## config.mk

```make
export PLATFORM = ihp-sg13g2
export DESIGN_NAME = mcdf_chnl_arbiter_flat
export DESIGN_NICKNAME = d
export VERILOG_FILES = /design/src/rtl/mcdf_chnl_arbiter_if.sv /design/src/rtl/mcdf_chnl_arbiter.sv /design/src/flat_wrapper.sv
export SDC_FILE = /design/constraint.sdc
export NUM_CORES = 1
export LEC_CHECK = 0
export BUFFER_PORTS_ARGS = -buffer_cell sg13g2_buf_2
export CAP_MARGIN = 20
export CORE_MARGIN = 35
export CORE_UTILIZATION = 45
export CTS_CLUSTER_SIZE = 8
export DETAILED_ROUTE_END_ITERATION = 8
export GPL_TIMING_DRIVEN = 0
export HOLD_SLACK_MARGIN = 0.03
export PLACE_DENSITY = 0.72
export SLEW_MARGIN = 30
export SYNTH_ARGS = -nofsm -noshare
export SYNTH_HDL_FRONTEND = slang
export SYNTH_SLANG_ARGS = --single-unit
```

## constraint.sdc

```tcl
create_clock -name clk -period 1.3 [get_ports clk]
set_input_delay 0.13 -clock clk [delete_from_list [all_inputs] [get_ports clk]]
set_output_delay 0.13 -clock clk [all_outputs]
set_load 0.02 [all_outputs]
```

## src/rtl/mcdf_chnl_arbiter_if.sv

```systemverilog
// mcdf_chnl_arbiter_if: channel request bundle plus formatter output bus
interface mcdf_chnl_arbiter_if #(parameter int DW = 8);
  logic [DW-1:0] ch0_data, ch1_data, ch2_data;
  logic ch0_valid, ch1_valid, ch2_valid;
  logic ch0_ready, ch1_ready, ch2_ready;
  logic [DW-1:0] fmt_data;
  logic fmt_valid, fmt_last, fmt_ready;
  logic [1:0] fmt_id;
  modport master (
    output ch0_data, ch1_data, ch2_data, ch0_valid, ch1_valid, ch2_valid, fmt_ready,
    input ch0_ready, ch1_ready, ch2_ready, fmt_data, fmt_valid, fmt_last, fmt_id
  );
  modport slave (
    input ch0_data, ch1_data, ch2_data, ch0_valid, ch1_valid, ch2_valid, fmt_ready,
    output ch0_ready, ch1_ready, ch2_ready, fmt_data, fmt_valid, fmt_last, fmt_id
  );
endinterface

```

## src/rtl/mcdf_chnl_arbiter.sv

```systemverilog
// mcdf_chnl_arbiter: 3-channel priority/round-robin burst arbiter feeding the formatter
module mcdf_chnl_arbiter #(
  parameter int DW = 8
) (
  input  logic       clk,
  input  logic       rstn,
  input  logic [2:0] cfg_en,
  input  logic [5:0] cfg_prio,
  input  logic [2:0] cfg_len,
  mcdf_chnl_arbiter_if.slave bus
);
  typedef enum logic {IDLE, GRANT} state_t;
  state_t state, state_nxt;
  logic [1:0] id, rr, win, c;
  logic [2:0] cnt, len, best, vld, elig;
  logic [DW-1:0] data_q, sel_data;
  logic gnt, sel_valid, xfer;
  assign vld = {bus.ch2_valid, bus.ch1_valid, bus.ch0_valid};
  assign elig = vld & cfg_en;
  assign gnt = state == GRANT;
  assign sel_data = id == 2'd2 ? bus.ch2_data : id == 2'd1 ? bus.ch1_data : bus.ch0_data;
  assign sel_valid = id == 2'd2 ? bus.ch2_valid : id == 2'd1 ? bus.ch1_valid : bus.ch0_valid;
  assign bus.fmt_valid = gnt & sel_valid;
  assign bus.fmt_last = bus.fmt_valid & (cnt == len);
  assign bus.fmt_data = gnt ? sel_data : data_q;
  assign bus.fmt_id = id;
  assign bus.ch0_ready = gnt & (id == 2'd0) & bus.fmt_ready;
  assign bus.ch1_ready = gnt & (id == 2'd1) & bus.fmt_ready;
  assign bus.ch2_ready = gnt & (id == 2'd2) & bus.fmt_ready;
  assign xfer = bus.fmt_valid & bus.fmt_ready;
  // Scan in round-robin order from rr+1; strict < keeps the first channel of equal priority
  always_comb begin
    win = 2'd0;
    best = 3'd4;
    c = rr;
    for (int k = 0; k < 3; k++) begin
      c = c == 2'd2 ? 2'd0 : c + 2'd1;
      if (elig[c] && {1'b0, cfg_prio[{c, 1'b0} +: 2]} < best) begin
        best = {1'b0, cfg_prio[{c, 1'b0} +: 2]};
        win = c;
      end
    end
  end
  always_comb begin
    state_nxt = state;
    if (state == IDLE) state_nxt = |elig ? GRANT : IDLE;
    else state_nxt = xfer && bus.fmt_last ? IDLE : GRANT;
  end
  always_ff @(posedge clk or negedge rstn)
    if (!rstn) state <= IDLE;
    else state <= state_nxt;
  always_ff @(posedge clk or negedge rstn)
    if (!rstn) begin
      id <= 2'd0;
      rr <= 2'd2;
      len <= 3'd0;
      cnt <= 3'd0;
      data_q <= '0;
    end else begin
      if (state == IDLE && |elig) begin
        id <= win;
        rr <= win;
        len <= cfg_len;
      end
      if (gnt) data_q <= sel_data;
      if (xfer) cnt <= bus.fmt_last ? 3'd0 : cnt + 3'd1;
    end
endmodule

```

## src/flat_wrapper.sv

```systemverilog
// flat-port wrapper written by rule: the top's interface ports become plain ports
module mcdf_chnl_arbiter_flat 
#(
  parameter int DW = 8
)
  (clk, rstn, cfg_en, cfg_prio, cfg_len, bus_ch0_data, bus_ch1_data, bus_ch2_data, bus_ch0_valid, bus_ch1_valid, bus_ch2_valid, bus_fmt_ready, bus_ch0_ready, bus_ch1_ready, bus_ch2_ready, bus_fmt_data, bus_fmt_valid, bus_fmt_last, bus_fmt_id);
  mcdf_chnl_arbiter_if #(.DW(DW)) bus_i ();
  input  logic clk;
  input  logic rstn;
  input  logic [2:0] cfg_en;
  input  logic [5:0] cfg_prio;
  input  logic [2:0] cfg_len;
  input wire logic [$bits(bus_i.ch0_data)-1:0] bus_ch0_data;
  input wire logic [$bits(bus_i.ch1_data)-1:0] bus_ch1_data;
  input wire logic [$bits(bus_i.ch2_data)-1:0] bus_ch2_data;
  input wire logic [$bits(bus_i.ch0_valid)-1:0] bus_ch0_valid;
  input wire logic [$bits(bus_i.ch1_valid)-1:0] bus_ch1_valid;
  input wire logic [$bits(bus_i.ch2_valid)-1:0] bus_ch2_valid;
  input wire logic [$bits(bus_i.fmt_ready)-1:0] bus_fmt_ready;
  output wire logic [$bits(bus_i.ch0_ready)-1:0] bus_ch0_ready;
  output wire logic [$bits(bus_i.ch1_ready)-1:0] bus_ch1_ready;
  output wire logic [$bits(bus_i.ch2_ready)-1:0] bus_ch2_ready;
  output wire logic [$bits(bus_i.fmt_data)-1:0] bus_fmt_data;
  output wire logic [$bits(bus_i.fmt_valid)-1:0] bus_fmt_valid;
  output wire logic [$bits(bus_i.fmt_last)-1:0] bus_fmt_last;
  output wire logic [$bits(bus_i.fmt_id)-1:0] bus_fmt_id;
  assign bus_i.ch0_data = bus_ch0_data;
  assign bus_i.ch1_data = bus_ch1_data;
  assign bus_i.ch2_data = bus_ch2_data;
  assign bus_i.ch0_valid = bus_ch0_valid;
  assign bus_i.ch1_valid = bus_ch1_valid;
  assign bus_i.ch2_valid = bus_ch2_valid;
  assign bus_i.fmt_ready = bus_fmt_ready;
  assign bus_ch0_ready = bus_i.ch0_ready;
  assign bus_ch1_ready = bus_i.ch1_ready;
  assign bus_ch2_ready = bus_i.ch2_ready;
  assign bus_fmt_data = bus_i.fmt_data;
  assign bus_fmt_valid = bus_i.fmt_valid;
  assign bus_fmt_last = bus_i.fmt_last;
  assign bus_fmt_id = bus_i.fmt_id;
  mcdf_chnl_arbiter #(.DW(DW)) u_core (.clk(clk), .rstn(rstn), .cfg_en(cfg_en), .cfg_prio(cfg_prio), .cfg_len(cfg_len), .bus(bus_i));
endmodule
```

==> results.json, run 1 <==
{
  "cts_root_buf": "buf_4",
  "reg2reg_slack_ps": -70,
  "crit_slowest_cell": "mux2_2",
  "max_freq_mhz": 728.0,
  "grt_pass1_wl_um": 11390,
  "seq_area_um2": 885.4,
  "startpoint_type": "flop",
  "r2r_cells": 9,
  "crit_arrival_ps": 1440,
  "swShare": 0.3274,
  "worstPathMaxFanout": 5,
  "timing.rr.end": "u_core.rr[1]",
  "port_buffers": 56,
  "synthCells": 192,
  "path_cells": "buf_8 > buf_2 > nand3_1 > a21oi_2 > a221oi_1 > o21ai_1 > mux2_2 > nand3b_1 > and2_1",
  "whs_endpoint": "u_core.gnt",
  "num_antenna_cells": 0,
  "vias_per_cell": 5.872,
  "cp_data_required_time_ps": 1370,
  "end_kind": "flop",
  "report.final.hold_viol_count": 0,
  "fanout_violations": 0,
  "cts-htree-levels": 2,
  "core_um2": 5516,
  "leakage_nw": 132.9,
  "nWellTaps": 0,
  "numCtsBuffers": 5,
  "track_usage": 0.04650,
  "p_sw_mw": 1.257,
  "final_max_slew_viol_count": 0,
  "first_iter_violations": 95,
  "grt_max_degree": 9,
  "ys.warnings.count": 1,
  "die_h_um": 147.3,
  "antenna_left": 0,
  "grt_pass1_vias": 1702,
  "drc": 0,
  "fin_ws_ps": -73.64,
  "finalSetupViolations": 11,
  "worst-setup-path-type": "flop to flop",
  "comb_power_share": 0.610,
  "maxCapViolCount": 0,
  "synth_cell_type_count": 28,
  "synth_area_um2": 2687,
  "cts_buffer_depth": 2,
  "intPower_mw": 2.582,
  "wire_per_inst_um": 27.22,
  "min_from": "bus_fmt_ready",
  "synth.ff_latch_count": 18,
  "placed_cell_area_um2": 3268,
  "num_vias": 1697,
  "hold_path.class": "primary input to flop",
  "powerDensity_nw_per_um2": 986.3,
  "fin_setup_tns_ps": -410.6,
  "fin_util": 0.7056,
  "peakVddDrop_mv": 4.167,
  "final_cell_mix": "buf_2 (52), buf_1 (29), o21ai_1 (23)",
  "initial_core_util": 0.4872,
  "ios": 57,
  "syn_avg_cell_area_um2": 14.00,
  "overflow": 0,
  "path_clk_slew_ps": 40,
  "hold-path-cell-count": 2,
  "multi_input_area_um2": 1707,
  "violations": "setup timing",
  "timing.rr.start": "u_core.bus.fmt_id[0]",
  "drtPass1Iterations": 4,
  "status": "complete, but fails checks",
  "seq_area_frac_synth": 0.3282,
  "cpPeakStageDelay_ps": 240,
  "cts_tree": "done",
  "final_area_um2": 3892,
  "nFillCells": 279,
  "die_area_um2": 21690,
  "rows": 19,
  "antenna_found_initial": 0,
  "hpwlAfterDp_um": 6158,
  "max-slew-margin-rel": 0.8675,
  "fin_nets": 331,
  "rsz0062_at_grt": "true",
  "areaGrowthSynthToFinish_pct": 44.83,
  "clk_latency_ps": 180,
  "die_w_um": 147.3,
  "p_clk_frac": 0.071,
  "clkSinkCount": 18,
  "syn-num-nets": 234,
  "drive_gt1_frac": 0.3149,
  "power_frac_seq": 0.318,
  "wirelength_um": 7866,
  "worst_pin_slew_ps": 332.3,
  "layout_commonest_cell": "buf_2",
  "period_minus_slack_ps": 1374,
  "post-route-period-util": 1.057,
  "final.setup_skew_ps": 5.341,
  "globalplace.congestion": 0.5321,
  "holdWs_ps": 116.6
}
==> final cells by class <==
class / instances / share of cell area
Buffer: 9 / 0.03963
Clock inverter: 2 / 0.002797
Clock buffer: 5 / 0.01865
Timing Repair Buffer: 91 / 0.2639
Inverter: 6 / 0.008858
Multi-Input combinational cell: 158 / 0.4387
Sequential cell: 18 / 0.2275
==> power groups by stage <==
stage               Sequential, mW  Combinational, mW  Clock (mW)
global route                  1.24               2.50       0.302
CTS                           1.22               2.25       0.282
global placement              1.21               1.52           0
finish                        1.22               2.34       0.274
detailed placement            1.22               1.57           0
floorplan                     1.19               1.05           0
==> per-stage QoR <==
step | power (mW) | cells | setup slack (ps)
floorplan | 2.248 | 192 | 120.7
global placement | 2.737 | 248 | -46.68
detailed placement | 2.793 | 258 | -508.0
CTS | 3.747 | 282 | -65.14
global route | 4.039 | 289 | -129.8
finish | 3.838 | 289 | -73.64
==> cell usage after synthesis (all sizes together) <==
cell type	count	area, um^2
nor4	4	43.55
inv	6	34.47
xor2	3	43.55
dfrbpq	18	881.8
nand2	12	87.09
nand3b	2	25.40
buf	10	96.16
nor2b	4	39.92
a22oi	4	43.39
nand2b	18	168.7
nand3	8	72.58
a21o	1	12.70
nor3	10	97.98
o21ai	23	208.7
nor2	18	134.3
nand4	1	10.89
and2	7	63.50
a21oi	17	154.2
a221oi	2	29.03
mux2	24	439.1
==> critical path, delay by kind of cell, from the launching register on <==
family                 cells  cell delay, ps
AO/OA/AOI/OAI              3             330
buffers and inverters      2             170
flip-flops                 1             200
multiplexers               1             240
AND/OR/NAND/NOR            3             330
==> per-layer routing <==
metal	vias to the layer above	track usage	wire length [um]
Metal1	887	-	-
Metal2	760	0.1129	3995
Metal3	50	0.07608	3533
Metal4	0	0.0008138	337
Metal5	-	0	0
==> sequential cells by signal, indices dropped and copies added (netlist names) <==
register,cells
u_core.bus.fmt_id,2
u_core.cnt,3
u_core.data_q,8
u_core.gnt,1
u_core.len,3
u_core.rr,1
==> timing repair <==
item / 4_1_cts / 5_1_grt
setup endpoints to repair: 24 / 11
hold buffers: 0 / 0
setup buffers: 18 / 7
gates resized for setup: 34 / 9
pin swaps: 9 / 11
==> cells by family after synthesis <==
group,count (synthesis),share of synthesized area
AND/OR/NAND/NOR,84,0.2769
AO/OA/AOI/OAI,47,0.1667
multiplexers,24,0.1634
flip-flops,18,0.3282
buffers and inverters,16,0.04862
XOR/XNOR,3,0.01621
==> worst max path at each step <==
stage	slack, ps	from	depth (start not counted)	to
CTS	-70	u_core.bus.fmt_id[0]	10	bus_fmt_data[6]
finish	-70	u_core.bus.fmt_id[0]	9	u_core.rr[1]
detailed placement	-510	u_core.bus.fmt_id[0]	11	bus_fmt_data[6]
global placement	-50	u_core.bus.fmt_id[0]	8	bus_fmt_data[6]
global route	-130	u_core.bus.fmt_id[0]	12	u_core.bus.fmt_id[0]
floorplan	120	u_core.bus.fmt_id[0]	8	u_core.rr[1]
(Power assumes the default switching activity.)
==> inputs of run 2 (changes only) <==
CELL_PAD_IN_SITES_DETAIL_PLACEMENT = 1   (was not set)
CELL_PAD_IN_SITES_GLOBAL_PLACEMENT = 2   (was not set)
CORE_MARGIN = 20   (was 35)
CORE_UTILIZATION = 31   (was 45)
PLACE_DENSITY = not set   (was 0.72)
PLACE_DENSITY_LB_ADDON = 0.1   (was not set)
==> results.json, run 2 (synthesis results as in run 1) <==
{
  "wirelength_um": 8472,
  "powerDensity_nw_per_um2": 1008,
  "core_um2": 8054,
  "path_clk_slew_ps": 40,
  "die_h_um": 133.1,
  "cts_hold_buf": 0,
  "drc": 0,
  "grt_max_degree": 9,
  "overflow": 0,
  "cts_buffer_depth": 2,
  "largest_reg_flops": 8,
  "drtPass1Iterations": 4,
  "placed_cell_area_um2": 3275,
  "stdcell_count": 298,
  "layout_commonest_cell": "buf_2",
  "rsz0062_at_grt": "true",
  "cp_data_required_time_ps": 1170,
  "holdWs_ps": 128.6,
  "path_cells": "buf_8 > buf_16 > buf_16 > buf_16 > buf_16 > mux2_1 > nor2_2 > a21oi_2 > mux2_1 > buf_8",
  "timing.rr.start": "u_core.bus.fmt_id[0]",
  "antenna_found_initial": 0,
  "final_max_slew_viol_count": 0,
  "peakVddDrop_mv": 8.770,
  "max_freq_mhz": 729.1,
  "final_area_um2": 4108,
  "crit_start": "u_core.bus.fmt_id[0]",
  "crit_slowest_cell": "dfrbpq_2",
  "antenna_left": 0,
  "leakage_nw": 249.6,
  "final_cell_mix": "buf_2 (57), buf_1 (28), o21ai_1 (23)",
  "worst-setup-path-type": "flop to output pin",
  "grt_pass1_vias": 1834,
  "globalplace.congestion": 0.5289,
  "wire_per_inst_um": 28.43,
  "nWellTaps": 0,
  "clkSinkCount": 18,
  "die_w_um": 133.1,
  "hold_path.class": "primary input to flop",
  "period_minus_slack_ps": 1372,
  "finalSetupViolations": 10,
  "report.final.hold_viol_count": 0,
  "violations": "setup timing",
  "fin_ws_ps": -71.59,
  "worstPathMaxFanout": 5,
  "fin_nets": 340,
  "fanout_violations": 0,
  "port_buffers": 56,
  "cp_common_cell": "buf_16",
  "final.setup_skew_ps": 3.347,
  "largest-register": "u_core.data_q",
  "track_usage": 0.06283,
  "numCtsBuffers": 5,
  "grt_pass1_wl_um": 12390,
  "cts-htree-levels": 2,
  "max-slew-margin-rel": 0.8797,
  "min_from": "bus_fmt_ready",
  "numPlacedInstances": 259,
  "num_vias": 1755,
  "rows": 23,
  "startpoint_type": "flop",
  "num_antenna_cells": 0,
  "clk_latency_ps": 190,
  "cpPeakStageDelay_ps": 200,
  "cts_tree": "done",
  "status": "complete, but fails checks",
  "hpwlAfterDp_um": 6199,
  "post-route-period-util": 1.055,
  "ios": 57,
  "cts_root_buf": "buf_4",
  "die_area_um2": 17720,
  "worst_pin_slew_ps": 301.7,
  "end_kind": "output pin",
  "initial_core_util": 0.3336,
  "maxCapViolCount": 0,
  "crit_arrival_ps": 1240,
  "top_regs": "u_core.data_q x8, u_core.cnt x3, u_core.len x3",
  "drive_gt1_frac": 0.3523,
  "vias_per_cell": 5.889,
  "areaGrowthSynthToFinish_pct": 52.87,
  "first_iter_violations": 49
}
## run 2: routing by layer
metal	wire length [um]	GRT usage	share of wire	up-vias
Metal5	0	0	0	-
Metal2	4884	0.1683	0.58	818
Metal4	154	0	0.018	0
Metal1	-	-	-	906
Metal3	3433	0.09263	0.41	31
## run 2: report_power, final
part	internal [mW]	switching [mW]
registers	1.11	0.107
clock network	0.146	0.133
logic	1.52	1.12
## run 2: area by class of cell
| cell class | instances | area (um^2) |
|---|---|---|
| buffer | 9 | 170.6 |
| fill | 582 | 3946 |
| clock inverter | 2 | 10.89 |
| timing repair buffer | 100 | 1210 |
| inverter | 6 | 34.47 |
| sequential | 18 | 883.6 |
| multi-input combinational | 158 | 1725 |
| clock buffer | 5 | 72.58 |
## run 2: final timing paths
path / depth (start not counted) / endpoint / slack [ps]
setup reg to reg: 10 / u_core.rr[1] / -70
max in group asynchronous: 3 / u_core.cnt[1] / 640
hold reg to reg: 1 / u_core.cnt[2] / 330
min in group asynchronous: 2 / u_core.data_q[1] / 380
setup / recovery: 10 / bus_fmt_data[6] / -70
hold / removal: 2 / u_core.gnt / 130
## run 2: stage by stage
step                        util  setup TNS, ps  power, mW  worst slack (ps)
after floorplan                -              0      2.248             120.7
after global placement    0.3967         -259.4      2.761            -69.29
after detailed placement  0.4066          -7529      2.813            -571.9
after CTS                 0.4819         -545.7      3.767            -73.62
after global routing      0.5100          -1669      4.363            -169.1
final                     0.5100         -523.0      4.143            -71.59
## run 2: repair_timing
action	4_1_cts	5_1_grt
setup buffers	26	8
setup endpoints to repair	25	16
resized for setup	42	23
pin swaps	14	15
## run 2: critical path: cells and delay by family, from the launching register on
family	cells	cell delay (ps)
buf+inv	6	460
mux	2	320
compound gates	1	40
simple gates	1	60
flops	1	200
==> inputs of run 3 (changes only) <==
CORE_ASPECT_RATIO = 1.4   (was not set)
==> results.json, run 3 (synthesis results as in run 1) <==
{
  "first_iter_violations": 81,
  "nFillCells": 605,
  "numPlacedInstances": 258,
  "fin_ws_ps": -74.65,
  "vias_per_cell": 5.716,
  "metal2_length_um": 4358,
  "hold-path-cell-count": 2,
  "drive_gt1_frac": 0.3218,
  "die_w_um": 118.7,
  "hold_path.class": "primary input to flop",
  "antenna_left": 0,
  "die_h_um": 150.2,
  "whs_endpoint": "u_core.gnt",
  "wire_per_inst_um": 26.72,
  "report.final.hold_viol_count": 0,
  "crit_arrival_ps": 1240,
  "period_minus_slack_ps": 1375,
  "startpoint_type": "flop",
  "core_um2": 8281,
  "numCtsBuffers": 5,
  "final.setup_skew_ps": 4.320,
  "fin_setup_tns_ps": -517.8,
  "fin_nets": 331,
  "overflow": 0,
  "end_kind": "output pin",
  "clkSinkCount": 18,
  "drtPass1Iterations": 4,
  "timing.rr.end": "u_core.bus.fmt_id[0]",
  "reg2reg_slack_ps": -50,
  "powerDensity_nw_per_um2": 965.4,
  "hpwlAfterDp_um": 5995,
  "r2r_cells": 11,
  "drc": 0,
  "globalplace.congestion": 0.5209,
  "finalSetupViolations": 11,
  "cp_data_required_time_ps": 1170,
  "max-slew-margin-rel": 0.8752,
  "cts-htree-levels": 2,
  "cts_tree": "done",
  "violations": "setup timing",
  "cts_root_buf": "buf_4",
  "leakage_nw": 277.5,
  "largest-register": "u_core.data_q",
  "worstPathMaxFanout": 8,
  "path_clk_slew_ps": 40,
  "pre_cts_slack_ps": -590.5,
  "worst-setup-path-type": "flop to output pin",
  "num_antenna_cells": 0,
  "nWellTaps": 0,
  "max_freq_mhz": 727.5,
  "grt_pass1_vias": 1780,
  "track_usage": 0.06066,
  "areaGrowthSynthToFinish_pct": 45.71,
  "wirelength_um": 7721,
  "multi_input_area_um2": 1713,
  "top_regs": "u_core.data_q x8, u_core.cnt x3, u_core.len x3",
  "layout_commonest_cell": "buf_2",
  "initial_core_util": 0.3245,
  "antenna_found_initial": 0,
  "rsz0062_at_grt": "true",
  "min_from": "bus_fmt_ready",
  "largest_reg_flops": 8,
  "dr_wl_metal4_um": 74,
  "holdWs_ps": 116.2,
  "worst_pin_slew_ps": 313.0,
  "port_buffers": 56,
  "die_area_um2": 17820,
  "grt_pass1_wl_um": 11580,
  "stdcell_count": 289,
  "grt_max_degree": 9,
  "final_cell_mix": "buf_2 (53), buf_1 (28), o21ai_1 (23)",
  "dr_wl_metal3_um": 3288,
  "ios": 57,
  "timing.rr.start": "u_core.bus.fmt_id[0]",
  "final_max_slew_viol_count": 0,
  "num_vias": 1652,
  "cts_buffer_depth": 2,
  "maxCapViolCount": 0,
  "seq_area_um2": 883.6,
  "rows": 28,
  "post-route-period-util": 1.057,
  "clk_latency_ps": 190,
  "peakVddDrop_mv": 7.221,
  "status": "complete, but fails checks",
  "fanout_violations": 0
}
[run 3: stage by stage]
step	total power, mW	cell area (um^2)	util
6_report	3.780	3915	0.4728
5_1_grt	4.025	3915	0.4728
4_1_cts	3.591	3752	0.4531
3_5_place_dp	2.808	3268	0.3946
3_3_place_gp	2.757	3195	0.3858
2_1_floorplan	2.248	2687	-
[run 3: worst max-delay path by stage]
stage / from / depth (start not counted) / endpoint / slack, ps
after global placement: bus_ch2_valid / 8 / u_core.rr[1] / -140
after detailed placement: u_core.bus.fmt_id[0] / 11 / bus_fmt_data[6] / -590
final: u_core.bus.fmt_id[0] / 9 / bus_fmt_data[6] / -70
after CTS: u_core.bus.fmt_id[0] / 10 / bus_fmt_data[6] / -90
after global routing: u_core.bus.fmt_id[0] / 11 / bus_fmt_data[3] / -170
after floorplan: u_core.bus.fmt_id[0] / 8 / u_core.rr[1] / 120
[run 3: repair_timing]
item	4_1_cts	5_1_grt
hold endpoints to repair	0	0
hold buffers	0	0
gates cloned	0	0
endpoints found under the setup margin	25	14
pin swaps	10	14
resized for setup	37	13
setup buffers	17	8
[run 3: routing by layer]
metal / global-route usage / vias to the layer above / part of all wire
Metal5: 0 / - / 0
Metal4: 0 / 0 / 0.0096
Metal3: 0.09261 / 19 / 0.43
Metal2: 0.1591 / 747 / 0.56
Metal1: - / 886 / -
[run 3: worst max-delay path, cell delays in order (launching register included)]
cell	delay, ps
dfrbpq_2	200
buf_8	90
buf_16	70
buf_16	70
buf_2	90
buf_8	90
o21ai_1	110
a21oi_2	80
mux2_1	150
buf_8	90
[run 3: layout make-up]
cell class,count,share of cell area
multi-input combinational,158,0.4374
timing repair buffer,91,0.2678
sequential,18,0.2257
buffer,9,0.03892
clock buffer,5,0.01854
inverter,6,0.008804
clock inverter,2,0.002780
[run 3: report_power, final]
group	switching, mW	internal [mW]
logic	0.986	1.29
registers	0.107	1.11
clock network	0.135	0.146
